[src/rtl/demux_rr_sched.sv]
// Round-robin scheduler driving a 1-to-4 demux from one valid/ready stream.
// Optional lane skipping is enabled with DEMUX_RR_SCHED_SKIP_EN.
module demux_rr_sched #(
    parameter int DWIDTH = 1,
    parameter int BURST  = 4
) (
    input  logic              clk,
    input  logic              rst,
    input  logic              enable,
    input  logic [DWIDTH-1:0] in_data,
    input  logic              in_valid,
    output logic              in_ready,
    input  logic [3:0]        lane_ready,
    output logic [DWIDTH-1:0] lane_data,
    output logic [3:0]        lane_valid,
    output logic [1:0]        sel,
    output logic [7:0]        skip_cnt
);

    // state | meaning
    // IDLE  | stopped, upstream held off, sel retained
    // RUN   | accepting items for lane sel while it is ready
    typedef enum logic {
        IDLE,
        RUN
    } state_t;

    localparam logic [7:0] BURST_LAST = 8'(BURST - 1);

    state_t     state;
    logic [7:0] burst_cnt;
    logic       xfer;
    logic       skip;

    assign in_ready = (state == RUN) && enable && lane_ready[sel];
    assign xfer     = in_valid && in_ready;

`ifdef DEMUX_RR_SCHED_SKIP_EN
    assign skip = (state == RUN) && enable && in_valid && !lane_ready[sel];
`else
    assign skip = 1'b0;
    assign skip_cnt = 8'd0;
`endif

    // A transfer needs enable high, so it never shares an edge with the drop to IDLE.
    always_ff @(posedge clk or posedge rst) begin
        if (rst) begin
            state      <= IDLE;
            sel        <= 2'd0;
            burst_cnt  <= 8'd0;
            lane_valid <= 4'd0;
            lane_data  <= '0;
`ifdef DEMUX_RR_SCHED_SKIP_EN
            skip_cnt   <= 8'd0;
`endif
        end else begin
            lane_valid <= 4'd0;
            if (xfer) begin
                lane_data  <= in_data;
                lane_valid <= 4'b0001 << sel;
            end

            case (state)
                IDLE: if (enable) state <= RUN;
                RUN:  if (!enable) state <= IDLE;
                default: state <= IDLE;
            endcase

            if (xfer && burst_cnt == BURST_LAST) begin
                burst_cnt <= 8'd0;
                sel       <= sel + 2'd1;
            end else if (xfer) begin
                burst_cnt <= burst_cnt + 8'd1;
            end else if (skip) begin
                burst_cnt <= 8'd0;
                sel       <= sel + 2'd1;
            end else if (state == RUN && !enable) begin
                burst_cnt <= 8'd0;
            end

`ifdef DEMUX_RR_SCHED_SKIP_EN
            if (skip && skip_cnt != 8'd255)
                skip_cnt <= skip_cnt + 8'd1;
`endif
        end
    end

endmodule

[config.mk]
export PLATFORM = ihp-sg13g2
export DESIGN_NAME = demux_rr_sched
export DESIGN_NICKNAME = d
export VERILOG_FILES = /design/src/rtl/demux_rr_sched.sv
export SDC_FILE = /design/constraint.sdc
export NUM_CORES = 1
export LEC_CHECK = 0
export BUFFER_PORTS_ARGS = -buffer_cell sg13g2_buf_4
export CAP_MARGIN = 0
export CORE_AREA = 18 18 81 84
export DETAILED_ROUTE_END_ITERATION = 10
export DIE_AREA = 0 0 99 102
export PLACE_DENSITY = 0.58
export SETUP_SLACK_MARGIN = 0.5
export SLEW_MARGIN = 10
export SYNTH_ARGS = -nofsm -noshare
export SYNTH_HDL_FRONTEND = slang
export SYNTH_SLANG_ARGS = --single-unit
[constraint.sdc]
create_clock -name clk -period 1.1 [get_ports clk]
set_input_delay 0.22 -clock clk [delete_from_list [all_inputs] [get_ports clk]]
set_output_delay 0.22 -clock clk [all_outputs]
set_load 0.02 [all_outputs]
Word level (Yosys, flattened, before mapping):

Index checks and enable logic that the tools add are counted.
W data, S select, Z words.

* flip-flop bits (word level): 16
* input port bits: 9
* output and inout port bits: 16

* $add $sub $neg: 2
* reductions and logical operators: 7
* muxes and demuxes: 8
* shifts and indexed selects: 1
* eq/ne operators: 1
* $lt $le $gt $ge: 1

Operators with widths (number)
* $mux W8: 3
* $add A8 B1 Y8 const B: 1
* $eq A8 B2 Y1 const B: 1
* $logic_and A1 B1 Y1: 5
* $mux W4: 1
* $shl A1 B2 Y4 const A: 1
* $lt A2 B3 Y1 const B: 1
* $reduce_bool A3 Y1: 1
* $add A2 B1 Y2 const B: 1
* $bmux W1 S2: 1
* $mux W1: 2
* $mux W2: 1
* $logic_not A1 Y1: 1

Longest topological paths before layout:

Gate-level depths: netlist of run 1.

* word-level depth: 6
* gate-level depth with buffers: 5

Worst setup path before layout of run 1:

OpenSTA, ideal clock, no wires.

* kind: flip-flop to flip-flop
* start point: register sel[0]
* end point: register burst_cnt[2]
* clock period less this slack: 1.087 ns
* buffers on the path: 1
* setup time: 0.119 ns
* setup slack: 0.013 ns
* arrival: 0.969 ns
* cell stages (with the launch flop): 6
* path through: dfrbpq_1 -> mux4_1 -> and2_1 -> buf_8 -> a21o_1 -> a21o_1

* cells in the longest elaborated chain, start to end: 6
* elaborated cells between the ends (all ways): 8
* those cells by class: mux (4); reduce/logical (4)

RTL lines
* start, declared: line 16 `output logic [1:0] sel,`
* start signal, assigned: line 71 `sel <= sel + 2'd1;`
* start signal, assigned: line 76 `sel <= sel + 2'd1;`
* $bmux W1 S2 (*): line 35 `assign in_ready = (state == RUN) && enable && lane_ready[sel];`
* $mux W1 (not written as such) (*): line 35
* $logic_and A1 B1 Y1 (*): line 35
* $logic_and A1 B1 Y1 (*): line 36 `assign xfer = in_valid && in_ready;`
* $mux W8 / $logic_and A1 B1 Y1 (equally long branches): line 72, 69
* $mux W8 / $reduce_bool A3 Y1 (equally long branches)
* end signal, assigned: line 73 `burst_cnt <= burst_cnt + 8'd1;`
* end, declared: line 31 `logic [7:0] burst_cnt;`

Every way passes the cells marked *; elsewhere a longest branch is shown, timed or not. The select of a mux whose other input is x is not followed.
A chain may end at the register's enable or synchronous reset.

Worst setup path after layout of run 1:

* start point: register sel[0]
* end point: output in_ready

* cells in the longest elaborated chain, start to end: 3

RTL lines
* $bmux W1 S2: line 35
* $mux W1 (not written as such): line 35
* $logic_and A1 B1 Y1: line 35
* end, declared: line 12 `output logic in_ready,`

No other way between the ends. The select of a mux whose other input is x is not followed.

==> results of run 1 <==
## flip-flops by register name, summed over array words and instances (netlist names)
name,count
burst_cnt,8
lane_data,1
lane_valid,4
sel,2
state,1
## worst min-delay path by stage
stage	slack, ns	from	cells after the start	endpoint
2_1_floorplan	0.25	enable	0	state
3_3_place_gp	0.32	enable	1	state
3_5_place_dp	0.32	enable	1	state
4_1_cts	0.12	enable	1	state
5_1_grt	0.1	enable	1	state
6_report	0.13	enable	1	state
## placed cells by master, fill, tap and decap left out, types with 2 or more instances in the layout
cell       n
or4_1      2
tielo      8
buf_4     10
nand3_1    4
nand2_2    3
o21ai_1    4
nand2b_1   4
buf_2      8
dfrbpq_2   6
nand2_1    2
xnor2_1    2
nor4_1     2
nor3_2     5
buf_8     10
a21o_1     4
inv_1      4
buf_1     16
a21oi_2    5
dfrbpq_1  10
## metrics by stage
stage | hold WS (ns) | utilization [%] | cells | worst slack, ns
after floorplan | 0.2522 | - | 90 | 0.08943
after global placement | 0.3240 | 43.26 | 105 | 0.04742
after detailed placement | 0.3231 | 43.26 | 105 | 0.02778
after CTS | 0.1173 | 52.04 | 123 | 0.06212
after global routing | 0.09854 | 53.30 | 125 | 0.007831
final | 0.1263 | 53.30 | 125 | 0.07367
## metal layers
layer / global-route usage, % / vias to the layer above / wire, um
Metal1: - / 368 / -
Metal2: 11.99 / 310 / 1672
Metal3: 6.466 / 16 / 1169
Metal4: 0 / 0 / 56
Metal5: 0 / - / 0
## repair_timing
item / in CTS / in global routing
endpoints found under the setup margin: 23 / 23
setup buffers: 10 / 2
gates resized for setup: 31 / 6
pin swaps: 3 / 1
## report_power, final
part | internal (mW) | switching (mW)
clock network | 0.120 | 0.136
logic | 0.0707 | 0.0570
registers | 0.806 | 0.00995
## cell type report
type	count	area, sq um
tie cells	8	58.06
flip-flops and latches	16	794.7
fillers	218	1872
multi-input cells	51	640.5
clock buffers	8	67.13
inverters	5	29.03
repair buffers	37	547.9
## kinds of logic (layout without fill, tap and decap cells)
group	count (synthesis)	count (layout)	synth area share [%]
buf+inv	15	50	8.005
other cells	1	8	0.4926
flops	16	16	53.20
simple gates	32	32	21.18
mux	3	3	5.172
compound gates	13	13	8.990
xor+xnor	3	3	2.956
==> results_dict.tcl, run 1 <==
set metrics [dict create \
    yosysSeqAreaShare_pct 53.20 \
    grt_util_all_layers_pct 4.474 \
    worst_setup_path_startpoint "sel[0]" \
    power_leakage_nw 133.9 \
    routedWlPerCell_um 23.18 \
    worst_setup_path_start_kind "flip-flop" \
    first_global_vias 711 \
    final_hold_viol_count 0 \
    routabilityCongestion 0.4737 \
    postSynthCellCount 83 \
    dr_total_vias 694 \
    tightestPinTransition_ns 0.2145 \
    crit_fanout 2 \
    yosys_warnings 1 \
    cp_num_buf_inv 1 \
    final_max_slew_viol_count 0 \
    min_path_type "input port to flip-flop" \
    critical_path.cell_chain "mux4_1, and3_2, buf_8" \
    grt_setup_unrepaired "true" \
    setup.worst_path.end_class "output pin" \
    post_route_cells_drive_above_1_share_pct 41.60 \
    synthDominantAreaCellType "dfrbpq_1" \
    critical_path_depth 3 \
    routed_via_density 5.552 \
    starting_utilization_of_the_core_area_pct 36.74 \
    synth_area_sq_um 1473 \
    synth.avg_cell_area_sq_um 17.75 \
    postRouteWirelength_um 2898 \
    cts_tree "built" \
    yosys-top-cells-count "dfrbpq_1, buf_1" \
    io_buffers 16 \
    worst_ir_drop_vdd_v 0.004811 \
    die_boundary_height_um 102 \
    worst_r2r_endpoint "burst_cnt[5]" \
    regToRegSetupSlack_ns 0.08 \
    postSynthRegisterBits 16 \
    cts.clk_slew.worst_paths_ns 0.05 \
    fin_skew_ns 0.003754 \
    antenna_left 0 \
    worst_skew_pair.late_latency_ns 0.18 \
    clk_path_buf_depth 2 \
    setup-violations-final 0 \
    synthDominantCellAreaShare_pct 53.20 \
    timing.critical_path.required_ns 0.88 \
    cp_slowest_cell "dfrbpq_2" \
    chipWidth_um 99 \
    diodes 0 \
    worst_r2r_path_cells 6 \
    final.setup.tns_ns 0 \
    max_stage_delay_ns 0.20 \
    first_pass_iters 4 \
    cts_max_level 2 \
    ios 25 \
    grt_antenna_before_repair 0 \
    placeable_core_area_sq_um 4010 \
    cp-endpoint "in_ready" \
    floorplan.die_area_sq_um 10100 \
    cts_inserted_buffers 5 \
    max_cap_violations 0 \
    timing.critical_path.arrival_ns 0.81 \
    drv_fanout 0 \
    global_route_wire_length_before_repair_um 4730 \
    yosys.cell_count.top_type "dfrbpq_1" \
    fmaxAchievable_mhz 974.3 \
    period_share_pct 93.30 \
    dominantRegCellSynth "dfrbpq_1" \
    taps 0 \
    layout_min_cycle_time_ns 1.026 \
    path_delay_family "flip-flops" \
    pwr_density_cell_nw_per_um2 561.5 \
    post_cts_hold_buffer_count 0 \
    detailedRoute.firstIterationViolations 58 \
    pin_count_of_the_biggest_net_entering_global_routing 9 \
    finish.net_count 133 \
    grt_remaining_overflow 0 \
    dpl_cell_area_sq_um 1735 \
    stdcell_area_sq_um 2137 \
    yosys-top-cells-area "dfrbpq_1, buf_1, a21o_1, a21oi_1, nor3_1" \
    finalPower_mw 1.200 \
    dp.final_hpwl_um 2003 \
    r2r-start "sel[0]" \
    outcome "finished, final reports clean" \
    timing.slew.headroom_pct 91.44 \
    worstSetupPathType "flip-flop to output pin" \
    cts_root_buf "buf_2" \
    layout-area-overhead-vs-synth_pct 45.07 \
    row_count 17 \
    cts_num_sinks 16 \
    synthDistinctLibCells 28 \
    number_of_remaining_drc_errors 0 \
]
Power figures use the tool's default switching activity.
==> run 2: changes to the inputs <==
--- a/config.mk
+++ b/config.mk
@@ -5,12 +5,12 @@
 export SDC_FILE = /design/constraint.sdc
 export NUM_CORES = 1
 export LEC_CHECK = 0
-export BUFFER_PORTS_ARGS = -buffer_cell sg13g2_buf_4
+export BUFFER_PORTS_ARGS = -buffer_cell sg13g2_buf_2
 export CAP_MARGIN = 0
 export CORE_AREA = 18 18 81 84
 export DETAILED_ROUTE_END_ITERATION = 10
 export DIE_AREA = 0 0 99 102
-export PLACE_DENSITY = 0.58
+export PLACE_DENSITY_LB_ADDON = 0.25
 export SETUP_SLACK_MARGIN = 0.5
 export SLEW_MARGIN = 10
 export SYNTH_ARGS = -nofsm -noshare
==> results_dict.tcl, run 2 (synthesis results as in run 1) <==
set metrics [dict create \
    crit_fanout 6 \
    fin_skew_ns 0.007662 \
    r2r-start "sel[0]" \
    power_frac_comb_pct 9.6 \
    post_cts_hold_buffer_count 0 \
    largest_register "burst_cnt" \
    diodes 0 \
    final-seq-area_sq_um 796.5 \
    switching_portion_of_total_power_pct 16.45 \
    cp_num_buf_inv 2 \
    taps 0 \
    timing.critical_path.required_ns 1.17 \
    multiInputGateArea_sq_um 587.9 \
    setup.worst_path.end_class "flip-flop" \
    drv_fanout 0 \
    placeable_core_area_sq_um 4010 \
    global_route_wire_length_before_repair_um 4298 \
    setup-violations-final 0 \
    power_switching_uw 194.3 \
    post_route_cells_drive_above_1_share_pct 34.96 \
    floorplan.die_area_sq_um 10100 \
    antenna_left 0 \
    dp.final_hpwl_um 2007 \
    final_max_slew_viol_count 0 \
    final_cell_mix "buf_2, buf_1, dfrbpq_1, buf_8, tielo" \
    cts_root_buf "buf_2" \
    grt_util_all_layers_pct 4.015 \
    final_hold_viol_count 0 \
    number_of_remaining_drc_errors 0 \
    die_boundary_height_um 102 \
    worst_r2r_path_cells 6 \
    postRouteWirelength_um 2709 \
    regToRegSetupSlack_ns 0.04 \
    worst_skew_pair.late_latency_ns 0.19 \
    chipWidth_um 99 \
    layout_min_cycle_time_ns 1.056 \
    first_pass_iters 3 \
    cts_tree "built" \
    routedWlPerCell_um 22.02 \
    period_share_pct 96.03 \
    cp-endpoint "sel[1]" \
    worst_setup_path_start_kind "flip-flop" \
    cts.clk_slew.worst_paths_ns 0.05 \
    worst_setup_path_startpoint "sel[0]" \
    ios 25 \
    detailedRoute.firstIterationViolations 58 \
    final.fill_count 248 \
    timing.slew.headroom_pct 90.61 \
    grt_remaining_overflow 0 \
    grt_setup_unrepaired "true" \
    outcome "finished, final reports clean" \
    critical_path.cell_chain "mux4_1, buf_1, and2_2, buf_1, nand3_1, xnor2_1" \
    worst_r2r_endpoint "sel[1]" \
    p_int_uw 986.5 \
    worstSetupPathType "flip-flop to flip-flop" \
    routabilityCongestion 0.4355 \
    fmaxAchievable_mhz 946.7 \
    power.share.sequential_pct 69.1 \
    routed_via_density 5.195 \
    worst_hold_slack_ns 0.1338 \
    first_global_vias 654 \
    top_regs "burst_cnt (8), lane_valid (4), sel (2)" \
    path_delay_family "simple AND/OR/NAND/NOR gates" \
    finalPower_mw 1.181 \
    max_stage_delay_ns 0.22 \
    finish.net_count 131 \
    row_count 17 \
    io_buffers 16 \
    clock_power_share_pct 21.3 \
    tightestPinTransition_ns 0.2354 \
    clk_path_buf_depth 2 \
    min_path_type "input port to flip-flop" \
    final.setup.worst_slack_ns 0.04367 \
    cts_num_sinks 16 \
    number_of_flip_flops_under_the_largest_register_name 8 \
    critical_path_depth 6 \
    cts_inserted_buffers 5 \
    timing.critical_path.arrival_ns 1.12 \
    max_cap_violations 0 \
    timing.critical_path.mode_cell "buf_1" \
    pwr_density_cell_nw_per_um2 601.5 \
    worst_ir_drop_vdd_v 0.004935 \
    hold-path-cell-count 1 \
    power_leakage_nw 137.6 \
    pre_cts_ws_ns 0.01888 \
    starting_utilization_of_the_core_area_pct 36.74 \
    pin_count_of_the_biggest_net_entering_global_routing 9 \
    dr_total_vias 639 \
    layout_commonest_cell "buf_2" \
    layout-area-overhead-vs-synth_pct 33.25 \
    cp_slowest_cell "mux4_1" \
    grt_antenna_before_repair 0 \
    cts_max_level 2 \
]
-- run 2: cell count changes in the layout (fill, tap and decap cells not counted) --
| cell | before | now |
|---|---|---|
| a21oi_1 | 0 | 4 |
| a21oi_2 | 5 | 1 |
| and4_1 | 1 | 0 |
| and4_2 | 0 | 1 |
| buf_16 | 1 | 0 |
| buf_2 | 8 | 18 |
| buf_4 | 10 | 0 |
| buf_8 | 10 | 9 |
| dfrbpq_1 | 10 | 9 |
| dfrbpq_2 | 6 | 7 |
| nand2_1 | 2 | 3 |
| nand2_2 | 3 | 2 |
| nor3_1 | 0 | 4 |
| nor3_2 | 5 | 1 |
-- run 2: power groups by stage --
stage               clock (mW)  sequential, mW  combinational (mW)
global route             0.292           0.815               0.123
detailed placement           0           0.823              0.0821
floorplan                    0           0.829              0.0517
CTS                      0.261           0.815               0.109
global placement             0           0.823              0.0812
finish                   0.251           0.816               0.113
-- run 2: cell type report --
cell class / count / share of cell area, %
flip-flops and latches: 16 / 40.57
multi-input cells: 51 / 29.94
repair buffers: 35 / 21.63
clock buffers: 8 / 3.420
tie cells: 8 / 2.957
inverters: 5 / 1.479
-- run 2: worst min-delay path by stage --
| stage | to | startpoint | slack, ns |
|---|---|---|---|
| final | state | enable | 0.13 |
| after global routing | state | enable | 0.11 |
| after CTS | state | enable | 0.12 |
| after detailed placement | burst_cnt[6] | burst_cnt[6] | 0.32 |
| after global placement | burst_cnt[6] | burst_cnt[6] | 0.32 |
| after floorplan | state | enable | 0.25 |
-- run 2: per-stage QoR --
| stage | std cells | setup TNS, ns | cell area, sq um | util [%] |
|---|---|---|---|---|
| 3_3_place_gp | 106 | 0 | 1657 | 41.31 |
| 4_1_cts | 119 | 0 | 1903 | 47.47 |
| 6_report | 123 | 0 | 1963 | 48.96 |
| 5_1_grt | 123 | -0.1073 | 1963 | 48.96 |
| 3_5_place_dp | 106 | 0 | 1657 | 41.31 |
| 2_1_floorplan | 90 | 0 | 1542 | - |
-- run 2: per-layer routing --
metal   routed length, um  share of wire, %  global-route usage [%]  vias up
Metal1                  -                 -                       -      364
Metal2               1627                60                   10.53      267
Metal3               1046                39                   5.983        8
Metal4                 35               1.3                       0        0
Metal5                  0                 0                       0        -
-- run 2: what timing repair did --
action,CTS,global route
endpoints found under the setup margin,23,23
gates resized for setup,20,7
gates cloned,0,0
setup buffers,5,4
pin swaps,2,0
==> run 3: changes to the inputs <==
--- a/config.mk
+++ b/config.mk
@@ -10,7 +10,7 @@
 export CORE_AREA = 18 18 81 84
 export DETAILED_ROUTE_END_ITERATION = 10
 export DIE_AREA = 0 0 99 102
-export PLACE_DENSITY_LB_ADDON = 0.25
+export PLACE_DENSITY = 0.72
 export SETUP_SLACK_MARGIN = 0.5
 export SLEW_MARGIN = 10
 export SYNTH_ARGS = -nofsm -noshare
==> results_dict.tcl, run 3 (synthesis results as in run 1) <==
set metrics [dict create \
    outcome "finished, final reports clean" \
    post_cts_hold_buffer_count 0 \
    number_of_flip_flops_under_the_largest_register_name 8 \
    finalPower_mw 1.182 \
    grt_remaining_overflow 0 \
    pre_cts_ws_ns 0.05641 \
    die_boundary_height_um 102 \
    chipWidth_um 99 \
    cp_slowest_cell "mux4_1" \
    antenna_left 0 \
    final_core_util_pct 49.82 \
    cts_max_level 2 \
    fmaxAchievable_mhz 946.7 \
    layout_commonest_cell "buf_2" \
    worst_ir_drop_vdd_v 0.001736 \
    power_leakage_nw 139.3 \
    max_stage_delay_ns 0.22 \
    ios 25 \
    postRouteWirelength_um 2879 \
    placeable_core_area_sq_um 4010 \
    grt_setup_unrepaired "true" \
    critical_path.cell_chain "mux4_1, and3_2, buf_8" \
    grt_antenna_before_repair 0 \
    final-seq-area_sq_um 794.7 \
    timing.slew.headroom_pct 91.55 \
    detailedRoute.firstIterationViolations 99 \
    timing.critical_path.required_ns 0.88 \
    tightestPinTransition_ns 0.2119 \
    largest_register "burst_cnt" \
    timing.critical_path.arrival_ns 0.84 \
    clk_path_buf_depth 2 \
    cts_num_sinks 16 \
    routabilityCongestion 0.4731 \
    max_cap_violations 0 \
    worstSetupPathType "flip-flop to output pin" \
    grt_util_all_layers_pct 4.172 \
    pwr_density_cell_nw_per_um2 591.8 \
    period_share_pct 96.03 \
    first_pass_iters 4 \
    routed_via_density 5.639 \
    finish.net_count 127 \
    cts_tree "built" \
    min_path_type "input port to flip-flop" \
    final_hold_viol_count 0 \
    floorplan.die_area_sq_um 10100 \
    final.setup.tns_ns 0 \
    setup.worst_path.end_class "output pin" \
    routedWlPerCell_um 24.19 \
    setup-violations-final 0 \
    dp.final_hpwl_um 1930 \
    pin_count_of_the_biggest_net_entering_global_routing 8 \
    multiInputGateArea_sq_um 635.0 \
    post_route_cells_drive_above_1_share_pct 42.86 \
    cts_root_buf "buf_2" \
    dr_total_vias 671 \
    io_buffers 16 \
    first_global_vias 674 \
    final_cell_mix "buf_2, dfrbpq_1, buf_1, buf_8, tielo" \
    final.setup.worst_slack_ns 0.04367 \
    cts_inserted_buffers 5 \
    worst_hold_slack_ns 0.1372 \
    hold-path-cell-count 1 \
    number_of_remaining_drc_errors 0 \
    row_count 17 \
    worst_skew_pair.late_latency_ns 0.19 \
    drv_fanout 0 \
    layout-area-overhead-vs-synth_pct 35.59 \
    worst_setup_path_start_kind "flip-flop" \
    top_regs "burst_cnt (8), lane_valid (4), sel (2)" \
    taps 0 \
    cts.clk_slew.worst_paths_ns 0.05 \
    final_max_slew_viol_count 0 \
    final.fill_count 237 \
    worst_r2r_path_cells 5 \
    starting_utilization_of_the_core_area_pct 36.74 \
    fin_skew_ns 0.006319 \
    diodes 0 \
    layout_min_cycle_time_ns 1.056 \
    crit_fanout 3 \
    global_route_wire_length_before_repair_um 4370 \
]
[run 3: cell types whose count changed in the layout (fill, tap and decap cells not counted), sizes merged]
cell and change:
buf -4
[run 3: metal layers]
| layer | vias to the layer above | GRT usage [%] | wire (um) |
|---|---|---|---|
| Metal1 | 357 | - | - |
| Metal2 | 293 | 11.38 | 1694 |
| Metal3 | 21 | 5.871 | 1078 |
| Metal4 | 0 | 0 | 105 |
| Metal5 | - | 0 | 0 |
[run 3: final timing paths]
path	startpoint	end	slack [ns]
worst max-delay path	sel[0]	in_ready	0.04
worst min-delay path	enable	state	0.14
worst max register to register	sel[0]	burst_cnt[7]	0.05
worst min register to register	burst_cnt[0]	burst_cnt[0]	0.33
max in group asynchronous	rst	burst_cnt[3]	0.57
min in group asynchronous	rst	lane_valid[1]	0.28
[run 3: worst max-delay path, delay by kind of cell (launching register included)]
family / cells / cell delay (ns)
buffers and inverters: 1 / 0.08
and+or+nand+nor: 1 / 0.15
muxes: 1 / 0.22
DFF: 1 / 0.20
[run 3: timing repair]
item	in CTS	in global routing
setup buffers	6	1
setup endpoints to repair	23	23
endpoints found under the hold margin	0	0
resized for setup	16	18
cloned	0	0
pin swaps	0	3
[run 3: final cells by class]
cell class	count	area share [%]
flip-flops and latches	16	39.78
multi-input cells	51	31.79
repair buffers	31	20.71
clock buffers	8	3.361
tie cells	8	2.906
inverters	5	1.453
[run 3: stage by stage]
step / instance area (sq um) / std cells
after floorplan: 1542 / 90
after global placement: 1657 / 104
after detailed placement: 1657 / 104
after CTS: 1894 / 118
after global routing: 1998 / 119
final: 1998 / 119
[run 3: where the power goes]
part / switching (mW) / internal, mW
sequential: 0.0110 / 0.807
combinational: 0.0539 / 0.0569
clock: 0.133 / 0.120
